This design was run with a modified .lib file in place of the original IHP SG13G2 PDK's. Gate delays, capacitances and power were changed (see the excerpt below), so these are not the results of the original IHP SG13G2. The PDK's .lef, .gds and wire RC files are unchanged.

### config.mk
export PLATFORM = ihp-sg13g2
export DESIGN_NAME = alu8bit_unsigned
export DESIGN_NICKNAME = d
export VERILOG_FILES = /design/src/rtl/alu8bit_unsigned.sv
export SDC_FILE = /design/constraint.sdc
export NUM_CORES = 1
export LEC_CHECK = 0
export BUFFER_PORTS_ARGS = -buffer_cell sg13g2_buf_4
export CAP_MARGIN = 20
export CORE_UTILIZATION = 58
export DETAILED_ROUTE_END_ITERATION = 12
export GPL_ROUTABILITY_DRIVEN = 0
export LIB_FILES = /design/modified/sg13g2_stdcell_typ_1p20V_25C.lib
export PLACE_DENSITY = 0.8
export RECOVER_POWER = 25
export SLEW_MARGIN = 20
export SYNTH_ARGS = -nofsm -noshare
export SYNTH_HDL_FRONTEND = slang
export SYNTH_SLANG_ARGS = --single-unit
### constraint.sdc
create_clock -name clk -period 2.33 [get_ports clk]
set_input_delay 0.233 -clock clk [delete_from_list [all_inputs] [get_ports clk]]
set_output_delay 0.233 -clock clk [all_outputs]
set_load 0.005 [all_outputs]
### src/rtl/alu8bit_unsigned.sv
// Single-cycle 8-bit unsigned ALU with registered 16-bit result and SUB borrow flag.
// Optional divider for op 1010 is built only when macro ALU_DIV_EN is defined.
module alu8bit_unsigned (
  input  logic        clk,
  input  logic        nreset,
  input  logic [7:0]  u_a,
  input  logic [7:0]  u_b,
  input  logic [3:0]  op,
  output logic [15:0] u_result,
  output logic        borrow
);

  typedef enum logic [3:0] {
    OP_AND = 4'b0000,
    OP_OR  = 4'b0001,
    OP_XOR = 4'b0010,
    OP_NOT = 4'b0011,
    OP_EQ  = 4'b0100,
    OP_GT  = 4'b0101,
    OP_LT  = 4'b0110,
    OP_ADD = 4'b1000,
    OP_SUB = 4'b1001,
    OP_DIV = 4'b1010,
    OP_MUL = 4'b1011
  } op_e;

  logic [15:0] u_result_d, u_result_q;
  logic        borrow_d, borrow_q;

  logic [8:0]  sum9;
  logic [8:0]  diff9;
  logic [15:0] product;

  assign sum9    = {1'b0, u_a} + {1'b0, u_b};
  // Bit 8 of the 9-bit difference is set exactly when u_a < u_b.
  assign diff9   = {1'b0, u_a} - {1'b0, u_b};
  assign product = {8'h00, u_a} * {8'h00, u_b};

`ifdef ALU_DIV_EN
  logic [7:0] quotient;
  assign quotient = u_a / u_b;
`endif

  // NOTE: every always_comb output gets a default first so no path leaves it unassigned and no latch is inferred.
  always_comb begin
    u_result_d = 16'h0000;
    borrow_d   = 1'b0;
    case (op)
      OP_AND: u_result_d = {8'h00, u_a & u_b};
      OP_OR:  u_result_d = {8'h00, u_a | u_b};
      OP_XOR: u_result_d = {8'h00, u_a ^ u_b};
      OP_NOT: u_result_d = {8'h00, ~u_a};
      OP_EQ:  u_result_d = (u_a == u_b) ? 16'hFFFF : 16'h0000;
      OP_GT:  u_result_d = (u_a >  u_b) ? 16'hFFFF : 16'h0000;
      OP_LT:  u_result_d = (u_a <  u_b) ? 16'hFFFF : 16'h0000;
      OP_ADD: u_result_d = {7'h00, sum9};
      OP_SUB: begin
        u_result_d = {8'h00, diff9[7:0]};
        borrow_d   = diff9[8];
      end
`ifdef ALU_DIV_EN
      OP_DIV: u_result_d = (u_b == 8'h00) ? 16'hFFFF : {8'h00, quotient};
`else
      OP_DIV: u_result_d = 16'h0000;
`endif
      OP_MUL: u_result_d = product;
      default: u_result_d = 16'h0000;
    endcase
  end

  // NOTE: sequential state uses non-blocking assignments so all flops update together at the edge.
  always_ff @(posedge clk or negedge nreset) begin
    if (!nreset) begin
      u_result_q <= 16'h0000;
      borrow_q   <= 1'b0;
    end else begin
      u_result_q <= u_result_d;
      borrow_q   <= borrow_d;
    end
  end

  assign u_result = u_result_q;
  assign borrow   = borrow_q;

endmodule

### ihp-sg13g2_excerpts/config.mk
# Some lines of ihp-sg13g2/config.mk
# A value set with ?= is a default, which the design's own settings replace.
export DONT_USE_CELLS += \
sg13g2_lgcp_1 \
sg13g2_sighold \
sg13g2_slgcp_1 \
sg13g2_dfrbp_2
export MIN_ROUTING_LAYER    ?= Metal2
export MAX_ROUTING_LAYER    ?= Metal5
### ihp-sg13g2_excerpts/tech.lef
# Some lines of ihp-sg13g2/lef/sg13g2_tech.lef
LAYER Metal1
  TYPE ROUTING ;
  DIRECTION HORIZONTAL ;
  PITCH 0.42 ;
  WIDTH 0.16 ;
END Metal1
LAYER Metal2
  TYPE ROUTING ;
  DIRECTION VERTICAL ;
  PITCH 0.48 ;
  WIDTH 0.20 ;
END Metal2
LAYER Metal3
  TYPE ROUTING ;
  DIRECTION HORIZONTAL ;
  PITCH 0.42 ;
  WIDTH 0.20 ;
END Metal3
LAYER Metal4
  TYPE ROUTING ;
  DIRECTION VERTICAL ;
  PITCH 0.48 ;
  WIDTH 0.20 ;
END Metal4
LAYER Metal5
  TYPE ROUTING ;
  DIRECTION HORIZONTAL ;
  PITCH 0.42 ;
  WIDTH 0.20 ;
END Metal5
# Some lines of ihp-sg13g2/lef/sg13g2_stdcell.lef
SITE CoreSite
  CLASS CORE ;
  SIZE 0.48 BY 3.78 ;
END CoreSite
### ihp-sg13g2_excerpts/setRC.tcl
# Some lines of ihp-sg13g2/setRC.tcl
# kohm/um and pF/um, for estimates until the routed wires are extracted.
set_layer_rc -layer Metal2 -resistance 2.53519E-03 -capacitance 1.69121E-04
set_layer_rc -layer Metal3 -resistance 1.54329E-03 -capacitance 1.82832E-04
set_layer_rc -layer Metal4 -resistance 6.31424E-04 -capacitance 1.66454E-04
set_layer_rc -layer Metal5 -resistance 6.84051E-04 -capacitance 8.57431E-05
set_wire_rc -signal -resistance 2.07259E-03 -capacitance 1.73072E-04
set_wire_rc -clock -resistance 2.48603E-03 -capacitance 1.44812E-04
### ihp-sg13g2_excerpts/modified/cells.lib
/* Modified .lib (not the original IHP SG13G2 values) */
/* Excerpt of the modified library that the flow read. It holds, for a selection of cell families,
   the type with the most total area after synthesis (run 1). Some cells of the worst setup path
   after synthesis (run 1) are included. Delay tables are given for some arcs of that path, cut to
   the rows and columns near its slews and loads. Of an arc's conditions, only those that set its
   delay on the path are kept. The other tables are samples, cut to their first index points. Other
   cells, attributes and tables are omitted. */
/* /design/modified/sg13g2_stdcell_typ_1p20V_25C.lib (modified) */
library (sg13g2_stdcell_typ_1p20V_25C) {
  delay_model : table_lookup;
  capacitive_load_unit (1,pf);
  leakage_power_unit : "1pW";
  time_unit : "1ns";
  voltage_unit : "1V";
  nom_voltage : 1.2;
  power_lut_template (POWER_7x7ds1) {
    variable_1 : input_transition_time;
    variable_2 : total_output_net_capacitance;
  }
  lu_table_template (TIMING_DELAY_7x7ds1) {
    variable_1 : input_net_transition;
    variable_2 : total_output_net_capacitance;
  }
  power_lut_template (passive_POWER_7x1ds1) {
    variable_1 : input_transition_time;
  }
  cell (sg13g2_a21oi_1) {
    area : 9.072;
    cell_leakage_power : 155.689;
    pin (Y) {
      direction : "output";
      function : "!((A1*A2)+B1)";
    }
    pin (A1) {
      direction : "input";
      capacitance : 0.00280295;
      rise_capacitance : 0.00277691;
      fall_capacitance : 0.00282899;
    }
    pin (A2) {
      direction : "input";
      capacitance : 0.00283603;
      rise_capacitance : 0.00287911;
      fall_capacitance : 0.00279294;
    }
    pin (B1) {
      direction : "input";
      capacitance : 0.00267681;
      rise_capacitance : 0.00274238;
      fall_capacitance : 0.00261124;
    }
  }
  cell (sg13g2_a22oi_1) {
    area : 10.8486;
    pin (Y) {
      direction : "output";
      function : "!((A1*A2)+(B1*B2))";
      timing () {
        related_pin : "A2";
        timing_sense : negative_unate;
        timing_type : combinational;
        when : "(A1 * B1)";
        cell_rise (TIMING_DELAY_7x7ds1) {
          index_1 ("0.0186, 0.0966, 0.174");
          index_2 ("0.001, 0.0234");
          values ( \
            "0.0650749, 0.2037", \
            "0.0969234, 0.239508", \
            "0.116861, 0.269566" \
          );
        }
      }
    }
    pin (A1) {
      direction : "input";
      capacitance : 0.00288636;
      rise_capacitance : 0.00286493;
      fall_capacitance : 0.00290778;
    }
    pin (A2) {
      direction : "input";
      capacitance : 0.00287899;
      rise_capacitance : 0.00292677;
      fall_capacitance : 0.00283123;
    }
    pin (B1) {
      direction : "input";
      capacitance : 0.00282522;
      rise_capacitance : 0.0029528;
      fall_capacitance : 0.00269765;
    }
    pin (B2) {
      direction : "input";
      capacitance : 0.00280431;
      rise_capacitance : 0.00286327;
      fall_capacitance : 0.00274536;
    }
  }
  cell (sg13g2_and2_1) {
    area : 9.072;
    cell_leakage_power : 156.875;
    pin (X) {
      direction : "output";
      function : "(A*B)";
    }
    pin (A) {
      direction : "input";
      capacitance : 0.00254256;
      rise_capacitance : 0.00254437;
      fall_capacitance : 0.00254074;
    }
    pin (B) {
      direction : "input";
      capacitance : 0.00253612;
      rise_capacitance : 0.0025895;
      fall_capacitance : 0.00248274;
    }
  }
  cell (sg13g2_and4_1) {
    area : 14.5152;
    pin (X) {
      direction : "output";
      function : "(A*B*C*D)";
      timing () {
        related_pin : "A";
        timing_sense : positive_unate;
        timing_type : combinational;
        cell_rise (TIMING_DELAY_7x7ds1) {
          index_1 ("0.0186, 0.0966");
          index_2 ("0.001, 0.0234, 0.039");
          values ( \
            "0.131988, 0.228114, 0.280973", \
            "0.166878, 0.263799, 0.316564" \
          );
        }
      }
    }
    pin (A) {
      direction : "input";
      capacitance : 0.00236977;
      rise_capacitance : 0.0023564;
      fall_capacitance : 0.00238314;
    }
    pin (B) {
      direction : "input";
      capacitance : 0.00249579;
      rise_capacitance : 0.00253026;
      fall_capacitance : 0.00246131;
    }
    pin (C) {
      direction : "input";
      capacitance : 0.00249119;
      rise_capacitance : 0.00253497;
      fall_capacitance : 0.00244741;
    }
    pin (D) {
      direction : "input";
      capacitance : 0.00249915;
      rise_capacitance : 0.00255237;
      fall_capacitance : 0.00244592;
    }
  }
  cell (sg13g2_buf_1) {
    area : 7.2576;
    cell_leakage_power : 113.627;
    pin (X) {
      direction : "output";
      function : "A";
    }
    pin (A) {
      direction : "input";
      capacitance : 0.0024671;
      rise_capacitance : 0.00249908;
      fall_capacitance : 0.00243511;
    }
  }
  cell (sg13g2_buf_4) {
    area : 14.5152;
    pin (X) {
      direction : "output";
      function : "A";
      timing () {
        related_pin : "A";
        timing_sense : positive_unate;
        timing_type : combinational;
        cell_fall (TIMING_DELAY_7x7ds1) {
          index_1 ("0.0186, 0.0966, 0.174");
          index_2 ("0.001, 0.0936");
          values ( \
            "0.046209, 0.093718", \
            "0.0738854, 0.122141", \
            "0.0921485, 0.141948" \
          );
        }
      }
    }
    pin (A) {
      direction : "input";
      capacitance : 0.00403534;
      rise_capacitance : 0.00420653;
      fall_capacitance : 0.00386417;
    }
  }
  cell (sg13g2_dfrbpq_1) {
    area : 48.9888;
    cell_leakage_power : 433.939;
    pin (Q) {
      direction : "output";
      function : "IQ";
      timing () {
        related_pin : "CLK";
        timing_sense : non_unate;
        timing_type : rising_edge;
        cell_rise (TIMING_DELAY_7x7ds1) {
          index_1 ("0.0186, 0.0966, 0.174");
          index_2 ("0.001, 0.0234");
          values ( \
            "0.0984766, 0.13958", \
            "0.122146, 0.163612", \
            "0.138318, 0.179707" \
          );
        }
      }
    }
    pin (CLK) {
      direction : "input";
      capacitance : 0.00243732;
      rise_capacitance : 0.00261303;
      fall_capacitance : 0.00223232;
      internal_power () {
        rise_power (passive_POWER_7x1ds1) {
          index_1 ("0.0186, 0.0966");
          values ( \
            "0.0135876, 0.0131124" \
          );
        }
      }
    }
    pin (D) {
      direction : "input";
      capacitance : 0.00124927;
      rise_capacitance : 0.00124039;
      fall_capacitance : 0.00125815;
    }
    pin (RESET_B) {
      direction : "input";
      capacitance : 0.00447626;
      rise_capacitance : 0.004485;
      fall_capacitance : 0.00446897;
    }
    ff (IQ,IQN) {
      clear : "RESET_B'";
      clocked_on : "CLK";
      next_state : "D";
    }
  }
  cell (sg13g2_inv_1) {
    area : 5.4432;
    cell_leakage_power : 80.6441;
    pin (Y) {
      direction : "output";
      function : "!(A)";
      timing () {
        related_pin : "A";
        timing_sense : negative_unate;
        timing_type : combinational;
        cell_rise (TIMING_DELAY_7x7ds1) {
          index_1 ("0.0186, 0.0966, 0.174");
          index_2 ("0.001, 0.0234, 0.039");
          values ( \
            "0.0135727, 0.056032, 0.0845704", \
            "0.02629, 0.0840701, 0.113746", \
            "0.0326431, 0.10628, 0.139416" \
          );
        }
      }
    }
    pin (A) {
      direction : "input";
      capacitance : 0.00332624;
      rise_capacitance : 0.00338627;
      fall_capacitance : 0.00326622;
    }
  }
  cell (sg13g2_mux2_1) {
    area : 18.144;
    cell_leakage_power : 199.535;
    pin (X) {
      direction : "output";
      function : "(!S*A0)+(S*A1)";
      timing () {
        related_pin : "A0";
        timing_sense : positive_unate;
        timing_type : combinational;
        cell_rise (TIMING_DELAY_7x7ds1) {
          index_1 ("0.0186, 0.0966");
          index_2 ("0.001, 0.0234");
          values ( \
            "0.0536561, 0.101618", \
            "0.0777754, 0.125964" \
          );
        }
      }
    }
    pin (A0) {
      direction : "input";
      capacitance : 0.00336447;
      rise_capacitance : 0.00341584;
      fall_capacitance : 0.00331308;
    }
    pin (A1) {
      direction : "input";
      capacitance : 0.00349038;
      rise_capacitance : 0.00354155;
      fall_capacitance : 0.00343921;
    }
    pin (S) {
      direction : "input";
      capacitance : 0.00611088;
      rise_capacitance : 0.00616687;
      fall_capacitance : 0.00605488;
    }
  }
  cell (sg13g2_nand2_1) {
    area : 7.2576;
    cell_leakage_power : 64.184;
    pin (Y) {
      direction : "output";
      function : "!(A*B)";
      internal_power () {
        related_pin : "B";
        rise_power (POWER_7x7ds1) {
          index_1 ("0.0186, 0.0966, 0.174");
          index_2 ("0.001, 0.0234");
          values ( \
            "0.00157288, 0.00169185", \
            "0.00144987, 0.00158208", \
            "0.00154368, 0.00153236" \
          );
        }
      }
    }
    pin (A) {
      direction : "input";
      capacitance : 0.00331882;
      rise_capacitance : 0.00336679;
      fall_capacitance : 0.00327085;
    }
    pin (B) {
      direction : "input";
      capacitance : 0.00342484;
      rise_capacitance : 0.00356043;
      fall_capacitance : 0.00328923;
    }
  }
  cell (sg13g2_nand2_2) {
    area : 10.8864;
    pin (Y) {
      direction : "output";
      function : "!(A*B)";
      timing () {
        related_pin : "A";
        timing_sense : negative_unate;
        timing_type : combinational;
        cell_rise (TIMING_DELAY_7x7ds1) {
          index_1 ("0.0186, 0.0966");
          index_2 ("0.001, 0.0468");
          values ( \
            "0.0167647, 0.0710883", \
            "0.031957, 0.106069" \
          );
        }
      }
    }
    pin (A) {
      direction : "input";
      capacitance : 0.00643036;
      rise_capacitance : 0.00653685;
      fall_capacitance : 0.00632388;
    }
    pin (B) {
      direction : "input";
      capacitance : 0.0065701;
      rise_capacitance : 0.00684516;
      fall_capacitance : 0.00629504;
    }
  }
  cell (sg13g2_nor2_1) {
    area : 7.2576;
    cell_leakage_power : 71.3142;
    pin (Y) {
      direction : "output";
      function : "!(A+B)";
      timing () {
        related_pin : "A";
        timing_sense : negative_unate;
        timing_type : combinational;
        cell_rise (TIMING_DELAY_7x7ds1) {
          index_1 ("0.0186, 0.0966, 0.174");
          index_2 ("0.001, 0.0234, 0.039");
          values ( \
            "0.0427869, 0.176375, 0.26795", \
            "0.0669228, 0.208121, 0.300003", \
            "0.0800374, 0.23582, 0.328875" \
          );
        }
      }
    }
    pin (A) {
      direction : "input";
      capacitance : 0.00386166;
      rise_capacitance : 0.00382547;
      fall_capacitance : 0.00389786;
    }
    pin (B) {
      direction : "input";
      capacitance : 0.00370721;
      rise_capacitance : 0.00380082;
      fall_capacitance : 0.00361358;
    }
  }
  cell (sg13g2_o21ai_1) {
    area : 9.072;
    cell_leakage_power : 116.509;
    pin (Y) {
      direction : "output";
      function : "!((A1+A2)*B1)";
      timing () {
        related_pin : "A1";
        timing_sense : negative_unate;
        timing_type : combinational;
        cell_fall (TIMING_DELAY_7x7ds1) {
          index_1 ("0.0186, 0.0966");
          index_2 ("0.001, 0.0234");
          values ( \
            "0.0523673, 0.159764", \
            "0.0827298, 0.199507" \
          );
        }
      }
    }
    pin (A1) {
      direction : "input";
      capacitance : 0.00431558;
      rise_capacitance : 0.00443415;
      fall_capacitance : 0.00419702;
    }
    pin (A2) {
      direction : "input";
      capacitance : 0.00427597;
      rise_capacitance : 0.00451525;
      fall_capacitance : 0.00403668;
    }
    pin (B1) {
      direction : "input";
      capacitance : 0.00410833;
      rise_capacitance : 0.00422351;
      fall_capacitance : 0.00399314;
    }
  }
  cell (sg13g2_or2_1) {
    area : 9.072;
    cell_leakage_power : 97.6607;
    pin (X) {
      direction : "output";
      function : "(A+B)";
      timing () {
        related_pin : "A";
        timing_sense : positive_unate;
        timing_type : combinational;
        cell_rise (TIMING_DELAY_7x7ds1) {
          index_1 ("0.0186, 0.0966");
          index_2 ("0.001, 0.0234, 0.039");
          values ( \
            "0.0535484, 0.116224, 0.157485", \
            "0.0888539, 0.152027, 0.193338" \
          );
        }
      }
    }
    pin (A) {
      direction : "input";
      capacitance : 0.00323406;
      rise_capacitance : 0.00322168;
      fall_capacitance : 0.00324643;
    }
    pin (B) {
      direction : "input";
      capacitance : 0.00300923;
      rise_capacitance : 0.00307714;
      fall_capacitance : 0.0029413;
    }
  }
  cell (sg13g2_xnor2_1) {
    area : 14.5152;
    cell_leakage_power : 255.145;
    pin (Y) {
      direction : "output";
      function : "!(A^B)";
      timing () {
        related_pin : "B";
        timing_sense : non_unate;
        timing_type : combinational;
        cell_rise (TIMING_DELAY_7x7ds1) {
          index_1 ("0.174, 0.3294, 0.6408");
          index_2 ("0.001, 0.0234");
          values ( \
            "0.0978465, 0.263022", \
            "0.123068, 0.326023", \
            "0.157325, 0.42259" \
          );
        }
      }
      internal_power () {
        related_pin : "B";
        rise_power (POWER_7x7ds1) {
          index_1 ("0.0186, 0.0966, 0.174");
          index_2 ("0.001, 0.0234, 0.039");
          values ( \
            "0.00946605, 0.0094267, 0.00921194", \
            "0.00906479, 0.00925239, 0.0092068", \
            "0.00907143, 0.00926898, 0.00920354" \
          );
        }
      }
    }
    pin (A) {
      direction : "input";
      capacitance : 0.00640884;
      rise_capacitance : 0.00644668;
      fall_capacitance : 0.006371;
    }
    pin (B) {
      direction : "input";
      capacitance : 0.00580067;
      rise_capacitance : 0.00582496;
      fall_capacitance : 0.00577639;
    }
  }
}
# results with the modified .lib
=== After elaboration in Yosys (flattened, before gate mapping) ===
Cells that the tools add are included.

* Bits in registers: 17
* Word-level logic and storage cells: 27

* $add $sub $neg: 2
* Multiply operators: 1
* $lt $le $gt $ge: 2
* Equal/unequal tests: 10
* Multiplexer cells: 5
* Bitwise logic cells: 4
* Reduce and logical (&&, ||, !) cells: 1

{| class="wikitable"
|+ Operator list
! kind !! number
|-
| $pmux W16 S10 || 1
|-
| $mux W16 || 3
|-
| $mul A8 B8 Y16 || 1
|-
| $eq A4 B3 Y1 const B || 3
|-
| $eq A4 B4 Y1 const B || 3
|-
| $add A8 B8 Y9 || 1
|-
| $sub A8 B8 Y9 || 1
|-
| $and A8 B8 Y8 || 1
|-
| $eq A4 B2 Y1 const B || 2
|-
| $eq A8 B8 Y1 || 1
|-
| $gt A8 B8 Y1 || 1
|-
| $lt A8 B8 Y1 || 1
|-
| $not A8 Y8 || 1
|-
| $or A8 B8 Y8 || 1
|-
| $xor A8 B8 Y8 || 1
|-
| $eq A4 B1 Y1 const B || 1
|-
| $logic_not A4 Y1 || 1
|-
| $mux W1 || 1
|}

=== Depth between registers and ports, before layout ===
Gate-level depths: netlist (run 1).

* Depth after elaboration: 3
* Mapped depth: 18
* Depth with buffers taken out: 14

=== Worst setup path before layout (run 1) ===
OpenSTA, ideal clock, no wires.

* Path kind: input-to-reg
* Start: in u_b[2]
* End: reg u_result_q[14] (netlist: u_result[14])
* Arrival: 2.430 ns
* Data required time: 2.244 ns
* Slack: -0.186 ns
* Cell stages on the path: 16
* Cell sequence: buf_4 nand2_2 xor2_1 xor2_1 xnor2_1 xnor2_1 xnor2_1 a21o_1 o21ai_1 a22oi_1 and4_1 buf_4 o21ai_1 a22oi_1 xor2_1 o21ai_1

* Word-level cells in the longest chain between the ends: 3
* Elaborated cells on any way between the ends: 8

{| class="wikitable"
|+ Ends and longest elaborated chain
! element !! line !! text
|-
| start, declared || 7 || <nowiki>input logic [7:0] u_b,</nowiki>
|-
| branches (longest 2 deep; another with $mul A8 B8 Y16) || n/a ||
|-
| $pmux W16 S10 (*) || 48 || <nowiki>case (op)</nowiki>
|-
| via u_result_d[14] || 27 || <nowiki>logic [15:0] u_result_d, u_result_q;</nowiki>
|-
| end signal, assigned || 77 || <nowiki>u_result_q <= u_result_d;</nowiki>
|-
| end, declared || 27 ||
|}

Mark *: on every way through the listed nets, which the timed path passes.

=== Worst setup path in the final report (run 1) ===
* Start: in u_a[2]
* End: reg u_result_q[14] (netlist: u_result[14])

* Word-level cells in the longest chain between the ends: 3
* Elaborated cells on any way between the ends: 8

{| class="wikitable"
|+ Ends and longest elaborated chain
! element !! line !! text
|-
| start, declared || 6 || <nowiki>input logic [7:0] u_a,</nowiki>
|-
| branches (longest 2 deep; another with $mul A8 B8 Y16) || n/a ||
|-
| $pmux W16 S10 (*) || 48 ||
|-
| via u_result_d[14] || 27 ||
|}

Marks and branches as above.

=== The excerpt's cells in the synthesized netlist (run 1) ===
{| class="wikitable"
|+ Cells by type
! cell type !! number !! area (um^2)
|-
| xnor2_1 || 60 || 870.9
|-
| dfrbpq_1 || 17 || 832.8
|-
| nand2_1 || 113 || 820.1
|-
| o21ai_1 || 87 || 789.3
|-
| nor2_1 || 62 || 450.0
|-
| a21oi_1 || 48 || 435.5
|-
| buf_1 || 50 || 362.9
|-
| a22oi_1 || 20 || 217.0
|-
| and2_1 || 23 || 208.7
|-
| or2_1 || 23 || 208.7
|-
| mux2_1 || 8 || 145.2
|-
| inv_1 || 25 || 136.1
|-
| and4_1 || 2 || 29.0
|-
| buf_4 || 2 || 29.0
|-
| nand2_2 || 1 || 10.9
|-
| types not in the excerpt (16) || 170 || 2023.1
|-
| all cells || 711 || 7568.9
|}

=== Slew, load and delay along the worst setup path after synthesis (run 1) ===
OpenSTA, ideal clock, no wires.

* Path kind: input-to-reg
* Arrival at the input port: 0.2330 ns

{| class="wikitable"
|+ Arc by arc
! cell type !! pins !! edge in and out !! input transition (ns) !! load (pF) !! cell delay (ns) !! output arrival (ns)
|-
| buf_4 || A -> X || fall -> fall || 0.0000 || 0.0217 || 0.0502 || 0.2832
|-
| nand2_2 || A -> Y || fall -> rise || 0.0229 || 0.0060 || 0.0236 || 0.3068
|-
| xor2_1 || B -> X || rise -> rise || 0.0206 || 0.0118 || 0.1443 || 0.4511
|-
| xor2_1 || B -> X || rise -> rise || 0.1314 || 0.0244 || 0.2648 || 0.7159
|-
| xnor2_1 || B -> Y || rise -> rise || 0.2396 || 0.0213 || 0.2729 || 0.9888
|-
| xnor2_1 || B -> Y || rise -> rise || 0.2412 || 0.0124 || 0.2012 || 1.1900
|-
| xnor2_1 || A -> Y || rise -> rise || 0.1707 || 0.0134 || 0.1886 || 1.3786
|-
| a21o_1 || A1 -> X || rise -> rise || 0.1575 || 0.0042 || 0.1558 || 1.5344
|-
| o21ai_1 || B1 -> Y || rise -> fall || 0.0387 || 0.0152 || 0.1117 || 1.6461
|-
| a22oi_1 || A2 -> Y || fall -> rise || 0.1338 || 0.0024 || 0.1154 || 1.7615
|-
| and4_1 || A -> X || rise -> rise || 0.0680 || 0.0042 || 0.1679 || 1.9294
|-
| buf_4 || A -> X || rise -> rise || 0.0509 || 0.0248 || 0.0797 || 2.0091
|-
| o21ai_1 || A1 -> Y || rise -> fall || 0.0317 || 0.0091 || 0.0967 || 2.1058
|-
| a22oi_1 || B1 -> Y || fall -> rise || 0.0917 || 0.0060 || 0.1230 || 2.2288
|-
| xor2_1 || B -> X || rise -> rise || 0.1042 || 0.0045 || 0.1352 || 2.3640
|-
| o21ai_1 || A2 -> Y || rise -> fall || 0.0779 || 0.0013 || 0.0658 || 2.4298
|}

* Arrival: 2.4298 ns
* Data required time: 2.2436 ns
* Slack: -0.1861 ns

# results with the modified .lib
==> metrics.md, run 1 <==
| Metric | Value |
|---|---|
| Status | `finished with violations` |
| Violated checks | `setup timing` |
| Peak supply drop | `0.00700 V` |
| CTS clock-pin slew for the worst setup and hold paths | `0.03 ns` |
| Port buffer count | `38` |
| Routed wire length | `18,700 um` |
| Setup violation total in the final timing report | `1` |
| TritonCTS buffer count | `5` |
| Critical path's largest stage delay | `approximately 0.3 ns` |
| Core footprint | `12,500 um2` |
| Portion of the clock cycle consumed by the worst path in the final layout | `100%` |
| Kind of end point of the critical path | `register` |
| Placement-stage cell area | `8820 um2` |
| Static leakage | `262 nW` |
| Count leader, synth | `nand2_1` |
| Fill cells | `approximately 610` |
| Overall die width | `149 um` |
| Buffers and inverters on the worst path | `2` |
| Top sig layer | `Metal5` |
| Most numerous cell on the critical path | `o21ai_1` |
| Cell taking the most area after synthesis | `xnor2_1` |
| Synth Instances | `slightly above 700` |
| Largest delay contributor family on the critical path | `compound AO/OA/AOI/OAI gates` |
| Top post-synthesis cells by area | `xnor2_1 12%, dfrbpq_1 11%, nand2_1 11%` |
| Fin area | `9470 um2` |
| Maximum Capacitance Violations | `0` |
| Antenna violations before repair | `0` |
| Average instance area after synthesis | `10.6 um2` |
| Crit path required time | `around 2.4 ns` |
| Most common flop cell mapped by yosys | `dfrbpq_1` |
| Total Die Area | `around 22,000 um2` |
| Average detailed-routed wire length per instance | `21.1 um` |
| Count of synthesis-stage warnings from yosys | `1` |
| Total congestion overflow after global routing | `0` |
| Routed Metal4 length | `around 1600 um` |
| Worst setup SP type | `input port` |
| CTS H-tree depth | `2` |
| Post-synthesis instance area | `7570 um2` |
| Via count of the first global-routing pass | `5,051` |
| Antenna cell count | `0` |
| Share of the synthesized area in the top cell type | `between 10 and 15%` |
| Setup WS post-layout | `-0.000738 ns` |
| Aggregate global-route resource usage | `10.8%` |
| Number of distinct standard cells referenced by the synthesized netlist | `31` |
| Sum of internal, switching and leakage power | `2.18 mW` |
| Unrepaired setup endpoints after global routing | `yes` |
| Critical path fanouts, max | `6` |
| Remaining antenna violation count after routing | `0` |
| DP Wirelength | `14,900 um` |
| Maximum root-to-sink buffer count | `2` |
| Average via count per standard cell | `about 6.4` |
| Number of max-fanout violations in the final report | `0` |
| Actual transition at the worst max-transition pin | `0.384 ns` |
| Power density relative to cell area | `231 nW/um2` |
| Pin count of the biggest net entering global routing | `9` |
| Routed length on Metal2 | `9210 um` |
| Normalized max-slew margin | `between 80% and 90%` |
| Critical path, cell by cell | `buf_16 -> buf_2 -> nand2_2 -> a21o_1 -> a221oi_1 -> o21ai_1 -> xnor2_1 -> xnor2_1 -> a21o_1 -> o21ai_1 -> a22oi_1 -> and4_2 -> o21ai_1 -> a22oi_1 -> xor2_1 -> o21ai_1` |
| Initial DRC Count | `448` |
| Net count after synthesis | `733` |
| Shortest clock period the worst path allows after layout | `2.33 ns` |
| Sequential fraction of the synthesis area | `between 10% and 20%` |
| Flip-flop and latch count after synthesis | `17` |
| Max stage delay cell, worst path | `and4_2` |
| TritonCTS clock tree | `done` |
| CTS sink cnt | `17` |
| Fin. Hold Viols | `0` |
| End-of-flow core utilization | `75.9%` |
| Top cells by count, synth | `113 x nand2_1, 87 x o21ai_1, 62 x nor2_1` |
| DIE HEIGHT | `between 100 and 150 um` |
| Detailed-router iteration count before antenna repair | `4` |
| Worst min-delay path category | `in -> async` |
| Arrival time at the worst endpoint | `2.39 ns` |
| Max Slew Vio Count | `0` |
| Top-level I/O count | `39` |
| Number of hold buffers added after cts | `0` |
| Post-synthesis to final-layout area growth | `25.1%` |
| Vias post-DR | `5,667` |
| Type of the worst setup path | `in -> reg` |
| Peak clock frequency supported by timing | `0.429 GHz` |
| Floorplan row count | `29` |
| Number of tapcells | `0` |
| NumNets Final | `about 910` |
| Wire length on Metal3 | `7810 um` |
| DRC violations left | `0` |
| First-pass GRT wire length | `29,300 um` |
| Ratio of cells with drive above 1 in the final layout | `11.1%` |
| Initial core utilization | `around three fifths` |
| CTS root buffer | `buf_4` |
-- logic make-up after synthesis --
kind of cell	count (synthesis)	share of synthesized area, %
XOR/XNOR	95	18.2
AND/OR/NAND/NOR	325	36.6
AO/OA/AOI/OAI	187	24.8
flip-flops	17	11.0
buffers and inverters	79	7.41
multiplexers	8	1.92
-- through the flow --
step           setup WS [ns]  cells  hold WS, ns  setup TNS [ns]
2_1_floorplan         -0.153    711        0.294          -0.460
3_3_place_gp         -0.0141    843        0.356         -0.0164
3_5_place_dp          -0.108    843        0.357          -0.399
4_1_cts               0.0306    851        0.219               0
5_1_grt               -0.115    884        0.240          -0.361
6_report           -0.000738    884        0.244       -0.000738
-- sequential cells by signal, summed over array words and instances (netlist names) --
name / count
u_result: 16
borrow: 1
-- cell usage in the layout, fill, tap and decap left out, types with 20 or more instances in the layout --
master / synthesis / routed
a22oi_1: 20 / 20
buf_2: 1 / 24
inv_1: 25 / 24
xor2_1: 35 / 35
buf_4: 2 / 40
buf_1: 50 / 155
and2_1: 23 / 23
nor2_1: 62 / 58
xnor2_1: 60 / 60
nand2_1: 113 / 105
a21oi_1: 48 / 42
o21ai_1: 87 / 87
nand3_1: 24 / 24
or2_1: 23 / 23
-- report_power, final --
| group | switching [mW] | total, mW | internal, mW |
|---|---|---|---|
| clock network | 0.0621 | 0.147 | 0.0847 |
| registers | 0.00689 | 0.550 | 0.543 |
| logic | 0.781 | 1.49 | 0.706 |
| total | 0.850 | 2.18 | 1.33 |
-- routing by layer --
metal	track usage, %	vias up
Metal5	0	-
Metal1	-	2790
Metal2	28.2	2541
Metal4	0.331	6
Metal3	15.9	330
-- worst max-delay path by stage --
stage / start / end / slack, ns / cells past startpoint
after global placement: u_a[4] / u_result[14] / -0.01 / 16
after floorplan: u_b[2] / u_result[14] / -0.15 / 16
after CTS: u_b[3] / u_result[14] / 0.03 / 16
after detailed placement: u_b[3] / u_result[14] / -0.11 / 16
after global routing: u_a[3] / u_result[14] / -0.12 / 17
final: u_a[2] / u_result[14] / -0.0007 / 16
-- cell type report --
type / instances / area, um2 / area share (%)
repair buffers: 219 / 2130 / 22.5
multi-input cells: 615 / 6280 / 66.3
clock buffers: 8 / 94.3 / 0.997
flip-flops and latches: 17 / 833 / 8.80
inverters: 25 / 138 / 1.46
-- repair_timing --
action	4_1_cts	5_1_grt
setup buffers	0	33
gates resized for setup	0	43
endpoints found under the setup margin	0	15
endpoints found under the hold margin	0	0
Note: power is estimated with default switching activity, not from simulation.
==> run 2, diff against run 1 <==
Settings changed: ABC_AREA from default to 1.
# results with the modified .lib
==> run 2 against run 1 <==
Compared with the run above: worst setup slack improved by 0.23 ns; critical endpoint is now u_result[15]; the flow now finishes without violations; final cell count decreased by 4.4%; largest cell class unchanged; synthesized area increased by 1.5%; utilization decreased by 14 points; sequential share of layout area increased by 1.6 points; critical path depth increased by 13; die area increased by 1.1%.
==> metrics.md, run 2 <==
| Metric | Value |
|---|---|
| Status | `complete, no violations` |
| Critical path fanouts, max | `8` |
| Detailed-router iteration count before antenna repair | `4` |
| Unrepaired setup endpoints after global routing | `no` |
| DIE HEIGHT | `150 um` |
| Critical path's largest stage delay | `0.22 ns` |
| Top cells by count, synth | `228 x nand2_1, 152 x inv_1, 82 x nand2_2, 82 x nand3_1, 33 x nand2b_1` |
| Antenna violations before repair | `0` |
| Power density relative to cell area | `between 150 and 200 nW/um2` |
| Post-Route Setup TNS | `0 ns` |
| Peak supply drop | `0.00412 V` |
| Sum of internal, switching and leakage power | `roughly 1.6 mW` |
| Number of hold buffers added after cts | `0` |
| Arrival time at the worst endpoint | `2.17 ns` |
| CTS root buffer | `buf_4` |
| CP Launch Point | `u_b[3]` |
| Vias post-DR | `4,730` |
| Net count after synthesis | `818` |
| End-of-flow core utilization | `61.8%` |
| DP Wirelength | `12,800 um` |
| Average detailed-routed wire length per instance | `17.5 um` |
| Type of the worst setup path | `in -> reg` |
| TritonCTS buffer count | `5` |
| Routed wire length | `14,800 um` |
| Setup violation total in the final timing report | `0` |
| Average instance area after synthesis | `9.65 um2` |
| Wire length on Metal3 | `~6000 um` |
| Top post-synthesis cells by area | `nand2_1 22%, nand2_2 12%, dfrbpq_1 11%` |
| Core footprint | `about 13,000 um2` |
| Crit path required time | `2.39 ns` |
| Total congestion overflow after global routing | `0` |
| Most numerous cell on the critical path | `nand2_2` |
| Aggregate global-route resource usage | `8.77%` |
| Antenna cell count | `0` |
| CTS sink cnt | `17` |
| Initial DRC Count | `~300` |
| Count leader, synth | `nand2_1` |
| Overall die width | `150 um` |
| Post-synthesis to final-layout area growth | `4.65%` |
| Dpl ws | `0.102 ns` |
| Ratio of cells with drive above 1 in the final layout | `18.2%` |
| Sequential fraction of the synthesis area | `about 11%` |
| CTS clock-pin slew for the worst setup and hold paths | `0.03 ns` |
| Static leakage | `368 nW` |
| Actual transition at the worst max-transition pin | `between 0.4 and 0.5 ns` |
| Worst min-delay path category | `in -> async` |
| Synth Instances | `796` |
| TritonCTS clock tree | `done` |
| Routed Metal4 length | `908 um` |
| Normalized max-slew margin | `81.7%` |
| Most common flop cell mapped by yosys | `dfrbpq_1` |
| CTS H-tree depth | `2` |
| Portion of the clock cycle consumed by the worst path in the final layout | `between 90% and 100%` |
| NumNets Final | `866` |
| Fin. Hold Viols | `0` |
| Top-level I/O count | `39` |
| Largest register FFs | `16` |
| Max Slew Vio Count | `0` |
| Maximum Capacitance Violations | `0` |
| Via count of the first global-routing pass | `about 4,300` |
| Average via count per standard cell | `~5.6` |
| Shortest clock period the worst path allows after layout | `2.10 ns` |
| Worst setup SP type | `input port` |
| Post-synthesis instance area | `7680 um2` |
| Pin count of the biggest net entering global routing | `9` |
| Initial core utilization | `about three fifths` |
| Most common library cell in the layout ignoring fill and taps | `nand2_1` |
| Cell taking the most area after synthesis | `nand2_1` |
| Flip-flop and latch count after synthesis | `17` |
| Maximum root-to-sink buffer count | `2` |
| DRC violations left | `0` |
| Peak clock frequency supported by timing | `approximately 0.48 GHz` |
| Count of synthesis-stage warnings from yosys | `1` |
| Number of tapcells | `0` |
| Routed length on Metal2 | `7870 um` |
| Max stage delay cell, worst path | `xor2_1` |
| Number of distinct standard cells referenced by the synthesized netlist | `31` |
| Commonest non-fill, non-tap cells in the layout | `226 x nand2_1, 152 x inv_1, 84 x nand2_2` |
| Floorplan row count | `30` |
| First-pass GRT wire length | `24,000 um` |
| Kind of end point of the critical path | `register` |
| Total Die Area | `22,500 um2` |
| Top sig layer | `Metal4` |
| Remaining antenna violation count after routing | `0` |
| Setup WS post-layout | `0.226 ns` |
| Port buffer count | `38` |
| Share of the synthesized area in the top cell type | `21.5%` |
| Number of max-fanout violations in the final report | `0` |
-- run 2: cell count changes after synthesis, moves of 18 or more --
| cell | before | now |
|---|---|---|
| xnor2_1 | 60 | 21 |
| nand3_1 | 24 | 82 |
| and2_1 | 23 | 1 |
| inv_1 | 25 | 152 |
| or2_1 | 23 | 1 |
| o21ai_1 | 87 | 17 |
| nand2_1 | 113 | 228 |
| nor2_1 | 62 | 24 |
| buf_1 | 50 | 4 |
| a21oi_1 | 48 | 20 |
| xor2_1 | 35 | 17 |
| nand2_2 | 1 | 82 |
| nand2b_1 | 13 | 33 |
-- run 2: where the power goes --
group	switching, mW	internal, mW
Combinational	0.545	0.330
Clock	0.0643	0.0848
Sequential	0.00584	0.535
Total	0.615	0.949
-- run 2: worst paths after layout --
path / end / slack [ns] / cells past startpoint
worst max-delay path: u_result[15] / 0.23 / 29
worst min-delay path: u_result[8] / 0.26 / 1
max in group asynchronous: u_result[5] / 1.90 / 2
min in group clk: borrow / 0.36 / 5
-- run 2: repair_timing --
item                                    in CTS  in global routing
endpoints found under the setup margin       0                  1
gates resized for setup                      0                  2
setup buffers                                0                  0
-- run 2: kinds of logic (layout without fill, tap and decap cells) --
logic type | count (synthesis) | after routing | synth area share (%)
AO/OA/AOI/OAI | 56 | 56 | 7.65
XOR/XNOR | 38 | 38 | 7.18
buffers and inverters | 184 | 233 | 17.9
flip-flops | 17 | 17 | 10.8
AND/OR/NAND/NOR | 501 | 501 | 56.4
-- run 2: through the flow --
stage                     instances  hold WS [ns]  instance area, um2
after floorplan                 796         0.294                7680
after global placement          837         0.366                7940
after detailed placement        837         0.366                7940
after CTS                       845         0.225                8040
after global routing            845         0.271                8040
final                           845         0.261                8040
-- run 2: final cells by class --
| type | instances | area [um2] |
|---|---|---|
| multi-input cells | 595 | 5480 |
| fillers | 733 | 4970 |
| inverters | 162 | 900 |
| flip-flops and latches | 17 | 833 |
| repair buffers | 63 | 733 |
| clock buffers | 8 | 94.3 |
-- run 2: worst max-delay path: cells and delay by family --
family,cells,cell delay [ns]
compound gates,2,0.35
xor+xnor,1,0.22
buf+inv,5,0.27
simple gates,21,1.06
-- run 2: layer usage --
layer	global-route usage [%]	up-vias
Metal1	-	2523
Metal2	23.2	2001
Metal3	12.9	206
Metal4	0.225	0
Metal5	0	-
==> run 3, diff against run 2 <==
Settings changed: MAX_ROUTING_LAYER from default to Metal4.
# results with the modified .lib
==> run 3 against run 2 <==
Compared with the run above: sequential power is essentially flat; global-route usage up 3.4 points; utilization unchanged; critical path depth is the same.
==> metrics.md, run 3 (synthesized netlist as in run 2, its figures left out) <==
| Metric | Value |
|---|---|
| CTS clock-pin slew for the worst setup and hold paths | `0.03 ns` |
| CTS H-tree depth | `2` |
| Maximum Capacitance Violations | `0` |
| Post-Route Setup TNS | `0 ns` |
| Sum of internal, switching and leakage power | `1.56 mW` |
| Routed Metal4 length | `964 um` |
| Most numerous cell on the critical path | `nand2_2` |
| Remaining antenna violation count after routing | `0` |
| Buffers and inverters on the worst path | `5` |
| Initial core utilization | `59.0%` |
| Status | `complete, no violations` |
| Detailed-router iteration count before antenna repair | `5` |
| Static leakage | `roughly 370 nW` |
| Total congestion overflow after global routing | `0` |
| DRC violations left | `0` |
| Setup violation total in the final timing report | `0` |
| Initial DRC Count | `282` |
| Number of max-fanout violations in the final report | `0` |
| Critical path fanouts, max | `8` |
| Via count of the first global-routing pass | `4,301` |
| Antenna violations before repair | `0` |
| Routed wire length | `14,800 um` |
| Maximum root-to-sink buffer count | `2` |
| Number of hold buffers added after cts | `0` |
| Max stage delay cell, worst path | `xor2_1` |
| Fin area | `8040 um2` |
| Ratio of cells with drive above 1 in the final layout | `between 10% and 20%` |
| Wire length on Metal3 | `5990 um` |
| Number of tapcells | `0` |
| Commonest non-fill, non-tap cells in the layout | `226 x nand2_1, 152 x inv_1, 84 x nand2_2` |
| Port buffer count | `38` |
| Worst setup SP type | `input port` |
| Shortest clock period the worst path allows after layout | `2.11 ns` |
| Most common library cell in the layout ignoring fill and taps | `nand2_1` |
| Actual transition at the worst max-transition pin | `between 0.4 and 0.5 ns` |
| Top-level I/O count | `39` |
| TritonCTS buffer count | `5` |
| Critical path's largest stage delay | `~0.22 ns` |
| Unrepaired setup endpoints after global routing | `no` |
| Normalized max-slew margin | `81.2%` |
| DP Wirelength | `12,800 um` |
| End-of-flow core utilization | `61.8%` |
| Max Slew Vio Count | `0` |
| Antenna cell count | `0` |
| Post-synthesis to final-layout area growth | `4.65%` |
| DIE HEIGHT | `150 um` |
| CTS root buffer | `buf_4` |
| Power density relative to cell area | `195 nW/um2` |
| Arrival time at the worst endpoint | `approximately 2.2 ns` |
| Total Die Area | `roughly 23,000 um2` |
| Worst min-delay path category | `in -> async` |
| Aggregate global-route resource usage | `between 10% and 20%` |
| Fin. Hold Viols | `0` |
| Routed length on Metal2 | `7830 um` |
| Average via count per standard cell | `5.57` |
| Type of the worst setup path | `in -> reg` |
| Vias post-DR | `4,709` |
| Core footprint | `13,000 um2` |
| Overall die width | `150 um` |
| Largest register FFs | `16` |
| Average detailed-routed wire length per instance | `17.5 um` |
| Pin count of the biggest net entering global routing | `9` |
| Crit path required time | `2.39 ns` |
| NumNets Final | `866` |
| Peak supply drop | `around 0.0041 V` |
| TritonCTS clock tree | `done` |
| Largest delay contributor family on the critical path | `simple AND/OR/NAND/NOR gates` |
| Final cell count without fillers | `845` |
| First-pass GRT wire length | `24,000 um` |
| Peak clock frequency supported by timing | `0.475 GHz` |
| CTS sink cnt | `17` |
| Placement-stage cell area | `7940 um2` |
| Number of cells in the design after placement | `837` |
| Kind of end point of the critical path | `register` |
| Floorplan row count | `30` |
| Portion of the clock cycle consumed by the worst path in the final layout | `between 90% and 100%` |
[run 3: cell counts in the layout (fill, tap and decap cells not counted)]
No cell type changed its count.
[run 3: final cells by class]
| class | count | area (um2) |
|---|---|---|
| clock buffer | 8 | 94.3 |
| timing repair buffer | 63 | 733 |
| fill | 733 | 4970 |
| inverter | 162 | 900 |
| multi-input combinational | 595 | 5480 |
| sequential | 17 | 833 |
[run 3: through the flow]
| stage | hold WS, ns | setup WS (ns) |
|---|---|---|
| 6_report | 0.261 | 0.223 |
| 5_1_grt | 0.271 | 0.00276 |
| 4_1_cts | 0.225 | 0.238 |
| 2_1_floorplan | 0.294 | 0.477 |
| 3_3_place_gp | 0.366 | 0.185 |
| 3_5_place_dp | 0.366 | 0.102 |
[run 3: worst max-delay path by stage]
| stage | from | endpoint | slack [ns] | cells after the start |
|---|---|---|---|---|
| after global routing | u_b[3] | u_result[14] | 0.003 | 36 |
| after global placement | u_b[1] | u_result[15] | 0.18 | 32 |
| final | u_b[3] | u_result[15] | 0.22 | 29 |
| after CTS | u_b[3] | u_result[15] | 0.24 | 34 |
| after detailed placement | u_b[3] | u_result[15] | 0.10 | 34 |
| after floorplan | u_a[5] | u_result[14] | 0.48 | 27 |
[run 3: power by group]
part	internal [mW]	total (mW)	switching, mW
registers	0.535	0.540	0.00585
logic	0.330	0.875	0.545
clock network	0.0848	0.150	0.0645
total	0.949	1.56	0.615
[run 3: repair_timing]
item	in CTS	in global routing
endpoints found under the setup margin	0	1
setup buffers	0	0
gates resized for setup	0	2
[run 3: routing by layer]
metal | track usage [%] | share of wire, %
Metal2 | 23.2 | 53
Metal3 | 12.9 | 41
Metal4 | 0.225 | 6.5
Metal5 | - | 0
